File: config.mk
export PLATFORM = ihp-sg13g2
export DESIGN_NAME = recip_coef_seq_flat
export DESIGN_NICKNAME = d
export VERILOG_FILES = /design/src/rtl/recip_pkg.sv /design/src/rtl/recip_coef_seq_if.sv /design/src/rtl/recip_table.sv /design/src/rtl/recip_coef_seq.sv /design/src/flat_wrapper.sv
export SDC_FILE = /design/constraint.sdc
export NUM_CORES = 1
export LEC_CHECK = 0
export BUFFER_PORTS_ARGS = -buffer_cell sg13g2_buf_2
export CORE_ASPECT_RATIO = 1.2
export CORE_MARGIN = 18
export CORE_UTILIZATION = 65
export CTS_CLUSTER_DIAMETER = 80
export CTS_CLUSTER_SIZE = 6
export DETAILED_ROUTE_END_ITERATION = 10
export GPL_TIMING_DRIVEN = 0
export PLACE_DENSITY = 0.95
export SLEW_MARGIN = 5
export SYNTH_ARGS = -nofsm -noshare
export SYNTH_HDL_FRONTEND = slang
export SYNTH_HIERARCHICAL = 1
export SYNTH_SLANG_ARGS = --single-unit
File: constraint.sdc
create_clock -name clk -period 3.4 [get_ports clk]
set_input_delay 0.85 -clock clk [delete_from_list [all_inputs] [get_ports clk]]
set_output_delay 0.85 -clock clk [all_outputs]
set_load 0.1 [all_outputs]
File: src/rtl/recip_pkg.sv
// Purpose: shared types and the reciprocal-entry rule for the coefficient sequencer.
// Latency: n/a (types and an elaboration-time helper function only).
// Backpressure: n/a.
// Contents: state_e (IDLE/STREAM/DONE); recip_entry(i, frac_w, data_w) =
//   min(floor(2^frac_w/(i+1)), 2^frac_w-1), masked to data_w bits.
package recip_pkg;

  typedef enum logic [1:0] {
    IDLE   = 2'd0,
    STREAM = 2'd1,
    DONE   = 2'd2
  } state_e;

  // Only ever called with constant arguments, so it folds to a table of constants.
  // Entry 0 would be exactly 2^frac_w, which does not fit in frac_w fraction
  // bits; it is clamped to the largest representable value instead.
  function automatic int unsigned recip_entry(input int unsigned i,
                                              input int unsigned frac_w,
                                              input int unsigned data_w);
    longint unsigned one;
    longint unsigned v;
    one = 64'd1 << frac_w;
    v   = one / (64'(i) + 64'd1);
    if (v > one - 64'd1) v = one - 64'd1;
    if (data_w < 32) v = v & ((64'd1 << data_w) - 64'd1);
    return 32'(v);
  endfunction

endpackage

File: src/rtl/recip_coef_seq_if.sv
// Purpose: control and coefficient-stream bundle between the sequencer and its consumer.
// Latency: n/a (wires only).
// Backpressure: coef_ready from the consumer stalls the stream; start is ignored while busy.
// Ports: master = sequencer side (drives coef_*, busy, done, range_err);
//        slave  = requester/consumer side (drives start, base_addr, count, coef_ready).
interface recip_coef_seq_if #(
  parameter int DATA_W = 16,
  parameter int ADDR_W = 4,
  parameter int CNT_W  = 4
);
  logic              start;
  logic [ADDR_W-1:0] base_addr;
  logic [CNT_W-1:0]  count;
  logic              coef_valid;
  logic              coef_ready;
  logic [DATA_W-1:0] coef_data;
  logic [ADDR_W-1:0] coef_idx;
  logic              coef_last;
  logic              busy;
  logic              done;
  logic              range_err;

  modport master (
    input  start, base_addr, count, coef_ready,
    output coef_valid, coef_data, coef_idx, coef_last, busy, done, range_err
  );

  modport slave (
    output start, base_addr, count, coef_ready,
    input  coef_valid, coef_data, coef_idx, coef_last, busy, done, range_err
  );
endinterface

File: src/rtl/recip_table.sv
// Purpose: constant reciprocal table, index -> fixed-point 1/(idx+1); out-of-range -> 0.
// Latency: combinational.
// Backpressure: none.
// Ports: idx (ADDR_W) in, entry (DATA_W) out.
module recip_table
  import recip_pkg::*;
#(
  parameter int DATA_W = 16,
  parameter int FRAC_W = 8,
  parameter int DEPTH  = 12,
  parameter int ADDR_W = $clog2(DEPTH)
) (
  input  logic [ADDR_W-1:0] idx,
  output logic [DATA_W-1:0] entry
);

  // Compare-and-select over the constant entries; unmatched indices fall
  // through to the zero default.
  always_comb begin
    entry = '0;
    for (int k = 0; k < DEPTH; k++) begin
      if (idx == ADDR_W'(k)) entry = DATA_W'(recip_entry(k, FRAC_W, DATA_W));
    end
  end

endmodule

File: src/rtl/recip_coef_seq.sv
// Purpose: streams a contiguous run of reciprocal coefficients 1/(i+1) from a constant table.
// Latency: accept at edge t -> first beat valid at t+1; done pulses one cycle after the final transfer.
// Backpressure: coef_ready low holds data/idx/last stable; start is ignored while busy.
// Ports: clk, rst_n (async active-low); bus (recip_coef_seq_if.master):
//   start/base_addr/count in, coef_valid/coef_data/coef_idx/coef_last out, coef_ready in,
//   busy/done/range_err out.
module recip_coef_seq
  import recip_pkg::*;
#(
  parameter int DATA_W = 16,
  parameter int FRAC_W = 8,
  parameter int DEPTH  = 12,
  parameter int ADDR_W = $clog2(DEPTH),
  parameter int CNT_W  = $clog2(DEPTH + 1)
) (
  input logic               clk,
  input logic               rst_n,
  recip_coef_seq_if.master  bus
);

  state_e            state_q, state_d;
  logic [ADDR_W-1:0] idx_q;
  logic [CNT_W-1:0]  rem_q;
  logic [DATA_W-1:0] data_q;
  logic              err_q;

  logic              accept;
  logic              xfer;
  logic              final_xfer;
  logic              trunc;
  logic [CNT_W-1:0]  avail;
  logic [CNT_W-1:0]  eff_len;
  logic [ADDR_W-1:0] tbl_idx;
  logic [DATA_W-1:0] tbl_entry;

  // DONE is not busy, so a new run can be accepted during the done pulse.
  assign accept     = bus.start && (state_q != STREAM);
  assign xfer       = (state_q == STREAM) && bus.coef_ready;
  assign final_xfer = xfer && (rem_q == CNT_W'(1));

  // Clip the run to the end of the table; a base beyond the table gives zero beats.
  always_comb begin
    avail   = '0;
    eff_len = '0;
    if (CNT_W'(bus.base_addr) < CNT_W'(DEPTH)) begin
      avail   = CNT_W'(DEPTH) - CNT_W'(bus.base_addr);
      eff_len = (bus.count < avail) ? bus.count : avail;
    end
  end

  assign trunc = (eff_len < bus.count);

  // The table is addressed by the index the data register will hold next.
  // idx_q+1 is only used while more than one beat remains, so it stays in range.
  assign tbl_idx = accept ? bus.base_addr : (idx_q + ADDR_W'(1));

  recip_table #(
    .DATA_W (DATA_W),
    .FRAC_W (FRAC_W),
    .DEPTH  (DEPTH),
    .ADDR_W (ADDR_W)
  ) u_table (
    .idx   (tbl_idx),
    .entry (tbl_entry)
  );

  always_ff @(posedge clk or negedge rst_n) begin
    if (!rst_n) state_q <= IDLE;
    else        state_q <= state_d;
  end

  always_comb begin
    state_d = state_q;
    case (state_q)
      IDLE, DONE: begin
        if (accept) state_d = (eff_len == '0) ? DONE : STREAM;
        else        state_d = IDLE;
      end
      STREAM: begin
        if (final_xfer) state_d = DONE;
      end
      default: state_d = IDLE;
    endcase
  end

  always_ff @(posedge clk or negedge rst_n) begin
    if (!rst_n) begin
      idx_q  <= '0;
      rem_q  <= '0;
      data_q <= '0;
      err_q  <= 1'b0;
    end else if (accept) begin
      err_q <= trunc;
      if (eff_len != '0) begin
        idx_q  <= bus.base_addr;
        rem_q  <= eff_len;
        data_q <= tbl_entry;
      end
    end else if (xfer && !final_xfer) begin
      idx_q  <= idx_q + ADDR_W'(1);
      rem_q  <= rem_q - CNT_W'(1);
      data_q <= tbl_entry;
    end
  end

  // Outputs decode only registered state; nothing from the inputs reaches them combinationally.
  assign bus.coef_valid = (state_q == STREAM);
  assign bus.busy       = (state_q == STREAM);
  assign bus.done       = (state_q == DONE);
  assign bus.coef_last  = (state_q == STREAM) && (rem_q == CNT_W'(1));
  assign bus.coef_idx   = idx_q;
  assign bus.coef_data  = data_q;
  assign bus.range_err  = err_q;

endmodule

File: src/flat_wrapper.sv
// flat-port wrapper written by rule: the top's interface ports become plain ports
module recip_coef_seq_flat import recip_pkg::*;
#(
  parameter int DATA_W = 16,
  parameter int FRAC_W = 8,
  parameter int DEPTH  = 12,
  parameter int ADDR_W = $clog2(DEPTH),
  parameter int CNT_W  = $clog2(DEPTH + 1)
)
  (clk, rst_n, bus_start, bus_base_addr, bus_count, bus_coef_ready, bus_coef_valid, bus_coef_data, bus_coef_idx, bus_coef_last, bus_busy, bus_done, bus_range_err);
  recip_coef_seq_if #(.DATA_W(DATA_W), .ADDR_W(ADDR_W), .CNT_W(CNT_W)) bus_i ();
  input logic clk;
  input logic rst_n;
  input wire logic [$bits(bus_i.start)-1:0] bus_start;
  input wire logic [$bits(bus_i.base_addr)-1:0] bus_base_addr;
  input wire logic [$bits(bus_i.count)-1:0] bus_count;
  input wire logic [$bits(bus_i.coef_ready)-1:0] bus_coef_ready;
  output wire logic [$bits(bus_i.coef_valid)-1:0] bus_coef_valid;
  output wire logic [$bits(bus_i.coef_data)-1:0] bus_coef_data;
  output wire logic [$bits(bus_i.coef_idx)-1:0] bus_coef_idx;
  output wire logic [$bits(bus_i.coef_last)-1:0] bus_coef_last;
  output wire logic [$bits(bus_i.busy)-1:0] bus_busy;
  output wire logic [$bits(bus_i.done)-1:0] bus_done;
  output wire logic [$bits(bus_i.range_err)-1:0] bus_range_err;
  assign bus_i.start = bus_start;
  assign bus_i.base_addr = bus_base_addr;
  assign bus_i.count = bus_count;
  assign bus_i.coef_ready = bus_coef_ready;
  assign bus_coef_valid = bus_i.coef_valid;
  assign bus_coef_data = bus_i.coef_data;
  assign bus_coef_idx = bus_i.coef_idx;
  assign bus_coef_last = bus_i.coef_last;
  assign bus_busy = bus_i.busy;
  assign bus_done = bus_i.done;
  assign bus_range_err = bus_i.range_err;
  recip_coef_seq #(.DATA_W(DATA_W), .FRAC_W(FRAC_W), .DEPTH(DEPTH), .ADDR_W(ADDR_W), .CNT_W(CNT_W)) u_core (.clk(clk), .rst_n(rst_n), .bus(bus_i));
endmodule
# Word level (Yosys, flattened, before mapping)
# Cells that the tools add are included.
totals:
  reg_bits: 27
  latchBits: 0
  mem_bits_rw: 0
  mem_bits_ro: 0
  in_bits: 12
  output_inout_bits: 25
  wordCells: 69
  mem_count: 0
classes:
  addsub: 3
  n_mul: 0
  n_div: 0
  order_cmp: 3
  n_eq_ne: 17
  n_shift: 0
  muxes: 28
  bitwise: 0
  n_reduce_logical: 13
ops:
  columns: ["op", "n"]
  rows:
  - ["16-bit 2-to-1 mux", 14]
  - ["4-bit 2-to-1 mux", 9]
  - ["4-bit by 3-bit == test with 1-bit output, second input constant", 4]
  - ["4-bit == test, second input constant", 4]
  - ["4-bit by 1-bit == test with 1-bit output, second input constant", 2]
  - ["4-bit by 2-bit == test with 1-bit output, second input constant", 2]
  - ["4-bit logical NOT", 2]
  - ["4-bit less-than comparator", 2]
  - ["8-bit 2-to-1 mux", 1]
  - ["2-bit 2-to-1 mux", 3]
  - ["1-bit logical AND", 5]
  - ["4-bit by 1-bit adder with 4-bit output, second input constant", 1]
  - ["4-bit less-than comparator, second input constant", 1]
  - ["2-bit by 1-bit != test with 1-bit output, second input constant", 2]
  - ["2-bit case mux with 2 select lines", 1]
  - ["4-bit nonzero test", 1]
  - ["4-bit by 1-bit subtractor with 4-bit output, second input constant", 1]
  - ["4-bit subtractor, first input constant", 1]
  - ["2-bit by 1-bit == test with 1-bit output, second input constant", 1]
  - ["2-bit == test, second input constant", 1]
  - ["2-bit logical NOT", 1]
  - ["2-bit != test, second input constant", 1]
  - ["2-bit AND reduction", 1]
  - ["2-bit nonzero test", 1]
  - ["other kinds (2)", 2]

# Depth between registers and ports, before layout
# Gate-level depths: netlist (run 1).
logic_depth:
  word_depth: 18
  mapped_depth: 10
  depth_no_buf: 9

# Cells and area by module
# Netlist (run 1), hierarchy kept.
modules_own_cells:
  columns: ["mod", "n_inst", "cells_each", "area_per_inst_um2", "seq_area_each_um2"]
  rows:
  - ["recip_coef_seq", 1, 295, 4105.9, 1322.7]
  - ["recip_table", 1, 28, 250.4, 0.0]

# Worst setup path after synthesis (run 1)
# Ideal clock, no wire load.
synth_timing:
  kind: "input -> register"
  from: "input port bus_base_addr[0]"
  to: "register u_core.idx_q[0], in the netlist u_core/bus.coef_idx[0]"
  setup_time_ps: 138
  arrival_ps: 2085
  t_required_ps: 3262
  path_slack_ps: 1176
  stages: 9
  n_path_buf: 2
  path_cell_list: "buf_8 > o21ai_1 > a21oi_1 > a221oi_1 > a221oi_1 > nor4_2 > buf_8 > mux2_1 > nor4_1"
synth_via:
  elab_chain_cells: 7
  elab_cells_between_ends: 10
  classes_between: "add/sub: 1; order compare: 2; eq/ne: 1; mux: 4; reduce/logical: 2"
synth_rtl:
  columns: ["element", "line", "source"]
  rows:
  - ["start, declared", "flat_wrapper.sv:15", "input wire logic [$bits(bus_i.base_addr)-1:0] bus_base_addr;"]
  - ["4-bit subtractor", "recip_coef_seq.sv:46", "avail = CNT_W'(DEPTH) - CNT_W'(bus.base_addr);"]
  - ["4-bit less-than comparator", "recip_coef_seq.sv:47", "eff_len = (bus.count < avail) ? bus.count : avail;"]
  - ["4-bit 2-to-1 mux", "recip_coef_seq.sv:47", null]
  - ["4-bit 2-to-1 mux", "recip_coef_seq.sv:45", "if (CNT_W'(bus.base_addr) < CNT_W'(DEPTH)) begin"]
  - ["4-bit nonzero test", "recip_coef_seq.sv:94", "if (eff_len != '0) begin"]
  - ["2-bit != test (no line)", null, null]
  - ["2-bit AND reduction (no line)", null, null]
  - ["end signal, assigned", "recip_coef_seq.sv:95", "idx_q <= bus.base_addr;"]
  - ["end signal, assigned", "recip_coef_seq.sv:100", "idx_q <= idx_q + ADDR_W'(1);"]
  - ["end, declared", "recip_coef_seq.sv:22", "logic [ADDR_W-1:0] idx_q;"]
# Parallel ways exist; a longest one is shown, timed or not. The select of a mux whose other input is x is not followed.
# A chain may end at the register's enable or synchronous reset.

# Final worst setup path (run 1)
layout_timing:
  from: "input port bus_base_addr[0]"
  to: "register u_core.idx_q[3], in the netlist u_core/bus.coef_idx[3]"
layout_via:
  elab_chain_cells: 7
  elab_cells_between_ends: 8
  classes_between: "add/sub: 1; order compare: 2; eq/ne: 1; mux: 2; reduce/logical: 2"
layout_rtl:
  columns: ["element", "line"]
  rows:
  - ["4-bit subtractor", "recip_coef_seq.sv:46"]
  - ["4-bit less-than comparator", "recip_coef_seq.sv:47"]
  - ["4-bit 2-to-1 mux", "recip_coef_seq.sv:47"]
  - ["4-bit 2-to-1 mux (*)", "recip_coef_seq.sv:45"]
  - ["4-bit nonzero test (*)", "recip_coef_seq.sv:94"]
  - ["2-bit != test (no line) (*)", null]
  - ["2-bit AND reduction (no line) (*)", null]
# Every way passes the cells marked *; elsewhere a longest branch is shown, timed or not.

==> results_tabular.tex, run 1 <==
\begin{tabular}{lr}
\hline
Metric & Value \\
\hline
\multicolumn{2}{l}{\textbf{Drt}} \\
Amount of wire on Metal4 after detailed routing & 1071 um \\
Aggregate routed wire length & 10010 um \\
Sum of routed wire segments on Metal2 & 4778 um \\
Routed wire per std cell & 24.96 um \\
Via-to-Cell Ratio & 7.140 \\
Antenna-violating nets left & 0 \\
DRC violation count after routing & 0 \\
Count of routing violations after the opening detailed-route iteration & 294 \\
Vias after detailed routing & 2863 \\
Routed wire length on Metal3 & 4160 um \\
Total iterations of the first detailed-routing run & 5 \\
\multicolumn{2}{l}{\textbf{Critical path}} \\
Worst-case reg-to-reg path depth & 10 \\
Setup CP Type & input port to flip-flop \\
Largest delay share family, worst path & buffers and inverters \\
Crit path buf inv count & 6 \\
Minimum setup slack among reg-to-reg paths & 1510 ps \\
Max stage delay on crit path & 260 ps \\
Critical path fanouts, max & 8 \\
Endpoint of the worst register-to-register path & u\_core/bus.coef\_idx[3] \\
Kind of start point of the critical path & input port \\
Slowest cell on the critical path & sg13g2\_o21ai\_1 \\
Chain of cells forming the critical path & buf\_8 -> buf\_1 -> o21ai\_1 -> a21oi\_1 -> a221oi\_1 -> a221oi\_1 -> nor4\_2 -> buf\_8 -> buf\_1 -> buf\_8 -> buf\_1 -> nand4\_1 -> nand4\_1 \\
Reg-to-reg critical path startpoint & u\_core/rem\_q[0] \\
Data arrival time of the worst path & 3010 ps \\
Nature of the critical path endpoint & flip-flop \\
Data required time at the worst endpoint & 3480 ps \\
\multicolumn{2}{l}{\textbf{Clock tree}} \\
Number of sinks driven by the clock tree & 27 \\
TritonCTS buffer count & 5 \\
Reg clk slew, reported paths & 50 ps \\
TritonCTS clock tree & done \\
Number of buffers on the longest clock path & 2 \\
Clock latency reported for the late side of the worst-skew pair & 200 ps \\
Clock root buffer & sg13g2\_buf\_4 \\
Post-cts hold buffer count & 0 \\
Post CTS Setup Buffer Count & 0 \\
Number of gates given a new drive strength after cts & 0 \\
Depth of the CTS H-tree & 2 \\
\multicolumn{2}{l}{\textbf{Floorplan}} \\
Row count & 23 \\
Number of placed I/O pins & 37 \\
Die W & 110.7 um \\
Core footprint & 6468 um2 \\
Starting density of the core & 67.35\% \\
DIE HEIGHT & 125.7 um \\
Total Die Area & 13920 um2 \\
Tapcells inserted & 0 \\
\multicolumn{2}{l}{\textbf{Logic synthesis}} \\
Mean post-synth cell area & 13.49 um2 \\
Cell area after technology mapping & 4356 um2 \\
Number of instances in the synthesized netlist & 323 \\
Synthesis-stage register bit count & 27 \\
Proportion of netlist area held by the largest area contributor & 30.36\% \\
Sequential share of the synthesized area & 30.36\% \\
Unique masters post-synth & 33 \\
Most area-consuming cells after synthesis & sg13g2\_dfrbpq\_1 30\%, sg13g2\_nand4\_1 9.7\%, sg13g2\_a21oi\_1 6.5\% \\
Library cell with the largest summed area after synthesis & sg13g2\_dfrbpq\_1 \\
Number of synthesis warnings & 5 \\
\multicolumn{2}{l}{\textbf{Global route}} \\
Antenna violations before repair & 0 \\
Pin count of the biggest net entering global routing & 9 \\
Wire length of the first global-routing pass & 16240 um \\
Total global routing overflow & 0 \\
Number of global-route vias before repair & 2655 \\
Global router's overall resource usage & 10.10\% \\
\multicolumn{2}{l}{\textbf{Layout}} \\
Commonest cells after routing, fill and taps aside & 61 x sg13g2\_buf\_1, 39 x sg13g2\_nand4\_1, 36 x sg13g2\_buf\_2 \\
Final cell area excluding filler cells & 5019 um2 \\
Area growth, synth to finish & 15.20\% \\
Number of nets in the layout & 414 \\
Most common cell after layout, fill and taps aside & sg13g2\_buf\_1 \\
Antenna cell count & 0 \\
Layout cell share with drive strength beyond 1 & 12.97\% \\
\multicolumn{2}{l}{\textbf{Power}} \\
Leakage component of the power & 119.9 nW \\
Cell Pwr Density & 443.9 nW/um2 \\
Worst-case vdd ir drop & 4141 uV \\
\multicolumn{2}{l}{\textbf{Timing}} \\
Final Hold Violating Endpoints & 0 \\
Final min period & 2931 ps \\
Clock Skew & 6.172 ps \\
Slew at the pin closest to its max-slew limit & 390.9 ps \\
Final setup viols & 0 \\
Period utilisation layout & 86.22\% \\
Setup tns final & 0 ps \\
Worst-case headroom to the max-slew limit & 84.41\% \\
Unrepaired setup endpoints after global routing & no \\
Hold\_ws & 287.0 ps \\
Timing-limited maximum frequency & 341.1 MHz \\
Count of pins over their slew limit & 0 \\
Max-fanout violation count & 0 \\
\multicolumn{2}{l}{\textbf{Min path}} \\
Type of the most critical hold path & flip-flop to flip-flop \\
Number of cells on the worst hold path & 2 \\
Beginning of the worst hold path & u\_core/bus.range\_err \\
Hold worst-path end & u\_core/bus.range\_err \\
\multicolumn{2}{l}{\textbf{Placement}} \\
Last weighted congestion value of the routability-driven placer & 0.4958 \\
Area after DPL & 4941 um2 \\
Count of port buffers added during placement & 34 \\
HPWL after detailed placement & 7692 um \\
\multicolumn{2}{l}{\textbf{Outcome}} \\
Outcome & finished, final reports clean \\
\multicolumn{2}{l}{\textbf{Flow run}} \\
Max-capacitance violation count & 0 \\
\hline
\end{tabular}
## report_power, final
group          switching, W  internal [W]  total [W]
logic              0.000958      0.000416    0.00137
registers         0.0000771      0.000652   0.000730
clock network     0.0000684     0.0000554   0.000124
total               0.00110       0.00112    0.00223
## worst reg2reg max path, delay by kind of cell, from the launching register on
family	cells	stage delay, ps
buffers and inverters	6	810
flip-flops	1	200
AND/OR/NAND/NOR	4	760
## per-stage QoR
| step | util, % | power, W | setup WS, ps | std cells |
|---|---|---|---|---|
| 3_3_place_gp | 72.90 | 0.002019 | 888.6 | 364 |
| 5_1_grt | 77.59 | 0.002349 | 281.3 | 401 |
| 3_5_place_dp | 76.38 | 0.002082 | 311.2 | 395 |
| 6_report | 77.59 | 0.002228 | 468.6 | 401 |
| 2_1_floorplan | - | 0.001783 | 1176 | 330 |
| 4_1_cts | 77.59 | 0.002217 | 508.8 | 401 |
## how the worst max path moves through the flow
| stage | from | slack, ps | endpoint | cells past startpoint |
|---|---|---|---|---|
| 3_5_place_dp | bus_base_addr[0] | 310 | u_core/bus.coef_idx[3] | 13 |
| 2_1_floorplan | bus_base_addr[0] | 1180 | u_core/bus.coef_idx[0] | 9 |
| 3_3_place_gp | bus_base_addr[1] | 890 | u_core/bus.coef_idx[0] | 9 |
| 4_1_cts | bus_base_addr[0] | 510 | u_core/bus.coef_idx[3] | 13 |
| 5_1_grt | bus_base_addr[0] | 280 | u_core/bus.coef_idx[3] | 13 |
| 6_report | bus_base_addr[0] | 470 | u_core/bus.coef_idx[3] | 13 |
## final cells by class
cell class              count  area [um2]
plain buffers              39       413.7
inverters                   8       45.36
clock buffers               5       72.58
clock inverters             1       5.443
tie cells                   8       58.06
repair buffers             65       533.4
flip-flops and latches     27        1323
fillers                   299        1450
multi-input cells         248        2567
## state kept, by name, indices dropped and copies added, names as in the netlist
| register | cells |
|---|---|
| u_core/state_q | 2 |
| u_core/rem_q | 4 |
| u_core/bus.coef_idx | 4 |
| u_core/bus.coef_data | 16 |
| u_core/bus.range_err | 1 |
## synthesized netlist by cell type
cell and n:
sg13g2_a21o_1 7, sg13g2_a21oi_1 31, sg13g2_a221oi_1 10, sg13g2_a22oi_1 1, sg13g2_and2_1 5, sg13g2_and3_1 19
sg13g2_and4_1 2, sg13g2_buf_1 30, sg13g2_buf_16 1, sg13g2_buf_2 2, sg13g2_buf_4 1, sg13g2_buf_8 5
sg13g2_dfrbpq_1 27, sg13g2_inv_1 7, sg13g2_inv_2 1, sg13g2_mux2_1 2, sg13g2_nand2_1 17, sg13g2_nand2b_1 9
sg13g2_nand3_1 24, sg13g2_nand3b_1 17, sg13g2_nand4_1 39, sg13g2_nor2_1 11, sg13g2_nor2_2 1, sg13g2_nor2b_1 4
sg13g2_nor2b_2 1, sg13g2_nor3_1 8, sg13g2_nor4_1 3, sg13g2_nor4_2 1, sg13g2_o21ai_1 22, sg13g2_or2_1 8
sg13g2_tielo 1, sg13g2_xnor2_1 3, sg13g2_xor2_1 3
## layer usage
metal   track usage (%)  share of wire (%)  vias up
Metal5                0                  0        -
Metal4           0.4525                 11        0
Metal3            14.30                 42      204
Metal2            27.50                 48     1297
Metal1                -                  -     1362
## cells by family after synthesis
logic type	after synthesis	synth area share [%]
other	1	0.1666
buffers and inverters	47	10.54
xor gates and xnor gates	6	1.999
AOI/OAI and AO/OA	71	16.66
DFF	27	30.36
muxes	2	0.8330
and+or+nand+nor	169	39.44
Note: power is estimated with default switching activity, not from simulation.
==> run 2: changes to the inputs <==
- ABC_AREA: not set -> 1
- CORE_UTILIZATION: 65 -> 62
==> results_tabular.tex, run 2 <==
\begin{tabular}{lr}
\hline
Metric & Value \\
\hline
\multicolumn{2}{l}{\textbf{Layout}} \\
Most common cell after layout, fill and taps aside & sg13g2\_nand2\_2 \\
Largest register FFs & 16 \\
Commonest cells after routing, fill and taps aside & 49 x sg13g2\_nand2\_2, 48 x sg13g2\_nand2\_1, 38 x sg13g2\_buf\_2 \\
Antenna cell count & 0 \\
Area growth, synth to finish & 16.11\% \\
Final Core Density & 77.03\% \\
Layout cell share with drive strength beyond 1 & 33.76\% \\
Number of nets in the layout & 324 \\
Final cell area excluding filler cells & 3857 um2 \\
Non-filler cells in the finished layout & 311 \\
\multicolumn{2}{l}{\textbf{Logic synthesis}} \\
Number of synthesis warnings & 5 \\
Synthesis-stage register bit count & 27 \\
Mean post-synth cell area & 13.24 um2 \\
Proportion of netlist area held by the largest area contributor & 39.82\% \\
Sequential share of the synthesized area & 39.82\% \\
Number of instances in the synthesized netlist & 251 \\
Cell area after technology mapping & 3322 um2 \\
Library cell with the largest summed area after synthesis & sg13g2\_dfrbpq\_1 \\
Top flip-flop cell by instance count after synthesis & sg13g2\_dfrbpq\_1 \\
Unique masters post-synth & 25 \\
Most area-consuming cells after synthesis & sg13g2\_dfrbpq\_1 40\%, sg13g2\_nand2\_2 16\%, sg13g2\_nand2\_1 10\% \\
Most common library cells after synthesis & 49 x sg13g2\_nand2\_2, 48 x sg13g2\_nand2\_1, 35 x sg13g2\_nand3\_1, 27 x sg13g2\_dfrbpq\_1, 18 x sg13g2\_inv\_1 \\
Most frequent cell after synthesis & sg13g2\_nand2\_2 \\
\multicolumn{2}{l}{\textbf{Clock tree}} \\
Post-cts hold buffer count & 0 \\
Post CTS Setup Buffer Count & 0 \\
Depth of the CTS H-tree & 2 \\
Number of sinks driven by the clock tree & 27 \\
TritonCTS clock tree & done \\
TritonCTS buffer count & 5 \\
Clock latency reported for the late side of the worst-skew pair & 200 ps \\
Number of gates given a new drive strength after cts & 0 \\
Reg clk slew, reported paths & 40 ps \\
Number of buffers on the longest clock path & 2 \\
Clock root buffer & sg13g2\_buf\_4 \\
\multicolumn{2}{l}{\textbf{Timing}} \\
Unrepaired setup endpoints after global routing & no \\
Hold\_ws & 301.1 ps \\
Final Hold Violating Endpoints & 0 \\
Final setup viols & 0 \\
Timing-limited maximum frequency & 410.1 MHz \\
Slew at the pin closest to its max-slew limit & 341.3 ps \\
Final min period & 2438 ps \\
Clock Skew & 12.03 ps \\
Worst-case headroom to the max-slew limit & 86.39\% \\
Period utilisation layout & 71.72\% \\
Max-fanout violation count & 0 \\
Count of pins over their slew limit & 0 \\
Setup tns final & 0 ps \\
\multicolumn{2}{l}{\textbf{Critical path}} \\
Minimum setup slack among reg-to-reg paths & 1800 ps \\
Nature of the critical path endpoint & flip-flop \\
Endpoint of the worst register-to-register path & u\_core/bus.coef\_data[1] \\
Kind of start point of the critical path & input port \\
Worst-case reg-to-reg path depth & 13 \\
Reg-to-reg critical path startpoint & u\_core/state\_q[0] \\
Data required time at the worst endpoint & 3470 ps \\
Data arrival time of the worst path & 2510 ps \\
Setup CP Type & input port to flip-flop \\
Critical path fanouts, max & 8 \\
\multicolumn{2}{l}{\textbf{Floorplan}} \\
Core footprint & 5008 um2 \\
Total Die Area & 11950 um2 \\
Die W & 102.8 um \\
Row count & 20 \\
DIE HEIGHT & 116.2 um \\
Tapcells inserted & 0 \\
Starting density of the core & 66.34\% \\
Number of placed I/O pins & 37 \\
\multicolumn{2}{l}{\textbf{Power}} \\
Cell Pwr Density & 503.9 nW/um2 \\
Leakage component of the power & 92.75 nW \\
Worst-case vdd ir drop & 8575 uV \\
\multicolumn{2}{l}{\textbf{Drt}} \\
Vias after detailed routing & 1665 \\
Routed wire per std cell & 19.28 um \\
DRC violation count after routing & 0 \\
Total iterations of the first detailed-routing run & 4 \\
Count of routing violations after the opening detailed-route iteration & 133 \\
Antenna-violating nets left & 0 \\
Via-to-Cell Ratio & 5.354 \\
Aggregate routed wire length & 5996 um \\
\multicolumn{2}{l}{\textbf{Min path}} \\
Hold worst-path end & u\_core/bus.coef\_data[0] \\
Number of cells on the worst hold path & 2 \\
Beginning of the worst hold path & u\_core/bus.coef\_data[0] \\
Type of the most critical hold path & flip-flop to flip-flop \\
\multicolumn{2}{l}{\textbf{Global route}} \\
Global router's overall resource usage & 7.210\% \\
Number of global-route vias before repair & 1640 \\
Wire length of the first global-routing pass & 9705 um \\
Antenna violations before repair & 0 \\
Total global routing overflow & 0 \\
Pin count of the biggest net entering global routing & 9 \\
\multicolumn{2}{l}{\textbf{Placement}} \\
HPWL after detailed placement & 4838 um \\
Last weighted congestion value of the routability-driven placer & 0.5133 \\
Placed cell count & 305 \\
Area after DPL & 3779 um2 \\
Count of port buffers added during placement & 36 \\
\multicolumn{2}{l}{\textbf{Outcome}} \\
Outcome & finished, final reports clean \\
\multicolumn{2}{l}{\textbf{Flow run}} \\
Max-capacitance violation count & 0 \\
\hline
\end{tabular}
==> run 2: cell count changes after synthesis, moves of 17 or more <==
cell             delta
sg13g2_nand4_1     -39
sg13g2_nand2_2     +49
sg13g2_o21ai_1     -17
sg13g2_and3_1      -19
sg13g2_nand2_1     +31
sg13g2_nand3b_1    -17
sg13g2_buf_1       -18
sg13g2_a21oi_1     -22
==> run 2: critical path, stage by stage <==
cell	delay [ps]
sg13g2_buf_2	80
sg13g2_inv_1	60
sg13g2_nand2_1	80
sg13g2_nand2_1	80
sg13g2_o21ai_1	180
sg13g2_nand2_2	120
sg13g2_nand2_1	50
sg13g2_nand2_1	60
sg13g2_nor2_1	140
sg13g2_nor2_2	70
sg13g2_nand2_2	40
sg13g2_nand2_2	110
sg13g2_nand2_2	120
sg13g2_buf_8	110
sg13g2_buf_1	220
sg13g2_nand2_2	90
sg13g2_nand2_2	40
==> run 2: report_power, final <==
group	internal, W	switching, W	total, W
clock network	0.0000553	0.0000675	0.000123
registers	0.000634	0.0000589	0.000693
logic	0.000301	0.000827	0.00113
==> run 2: worst max path at each step <==
| stage | start | to | slack [ps] |
|---|---|---|---|
| finish | bus_base_addr[1] | u_core/bus.coef_data[7] | 960 |
| global route | bus_base_addr[1] | u_core/bus.coef_data[7] | 800 |
| CTS | bus_base_addr[0] | u_core/bus.coef_data[2] | 1000 |
| detailed placement | bus_base_addr[0] | u_core/bus.coef_data[2] | 800 |
| global placement | bus_base_addr[0] | u_core/bus.coef_data[2] | 1090 |
| floorplan | u_core/state_q[0] | bus_coef_last | 1160 |
==> run 2: per-layer routing <==
metal	vias up	wire length [um]	global-route usage [%]
Metal1	914	-	-
Metal3	42	2403	10.10
Metal5	-	0	0
Metal4	0	238	0.3219
Metal2	709	3354	19.72
==> run 2: final cells by class <==
class	count	area [um2]
Multi-Input combinational cell	185	1691
Sequential cell	27	1323
Fill cell	257	1150
Timing Repair Buffer	47	406.4
Buffer	16	152.4
Inverter	22	148.8
Clock buffer	5	72.58
Tie cell	8	58.06
Clock inverter	1	5.443
==> run 2: cell families (layout without fill, tap and decap cells) <==
| kind of cell | after synthesis | in the layout | share of synthesized area (%) |
|---|---|---|---|
| AO/OA/AOI/OAI | 17 | 17 | 4.859 |
| XOR/XNOR | 3 | 3 | 1.311 |
| buffers and inverters | 38 | 91 | 9.066 |
| flip-flops | 27 | 27 | 39.82 |
| other | 1 | 8 | 0.2185 |
| AND/OR/NAND/NOR | 165 | 165 | 44.73 |
==> run 2: metrics by stage <==
step	worst slack, ps	power, W
after floorplan	1158	0.001601
after global placement	1087	0.001785
after detailed placement	796.8	0.001823
after CTS	997.0	0.001949
after global routing	795.9	0.002048
final	961.5	0.001944
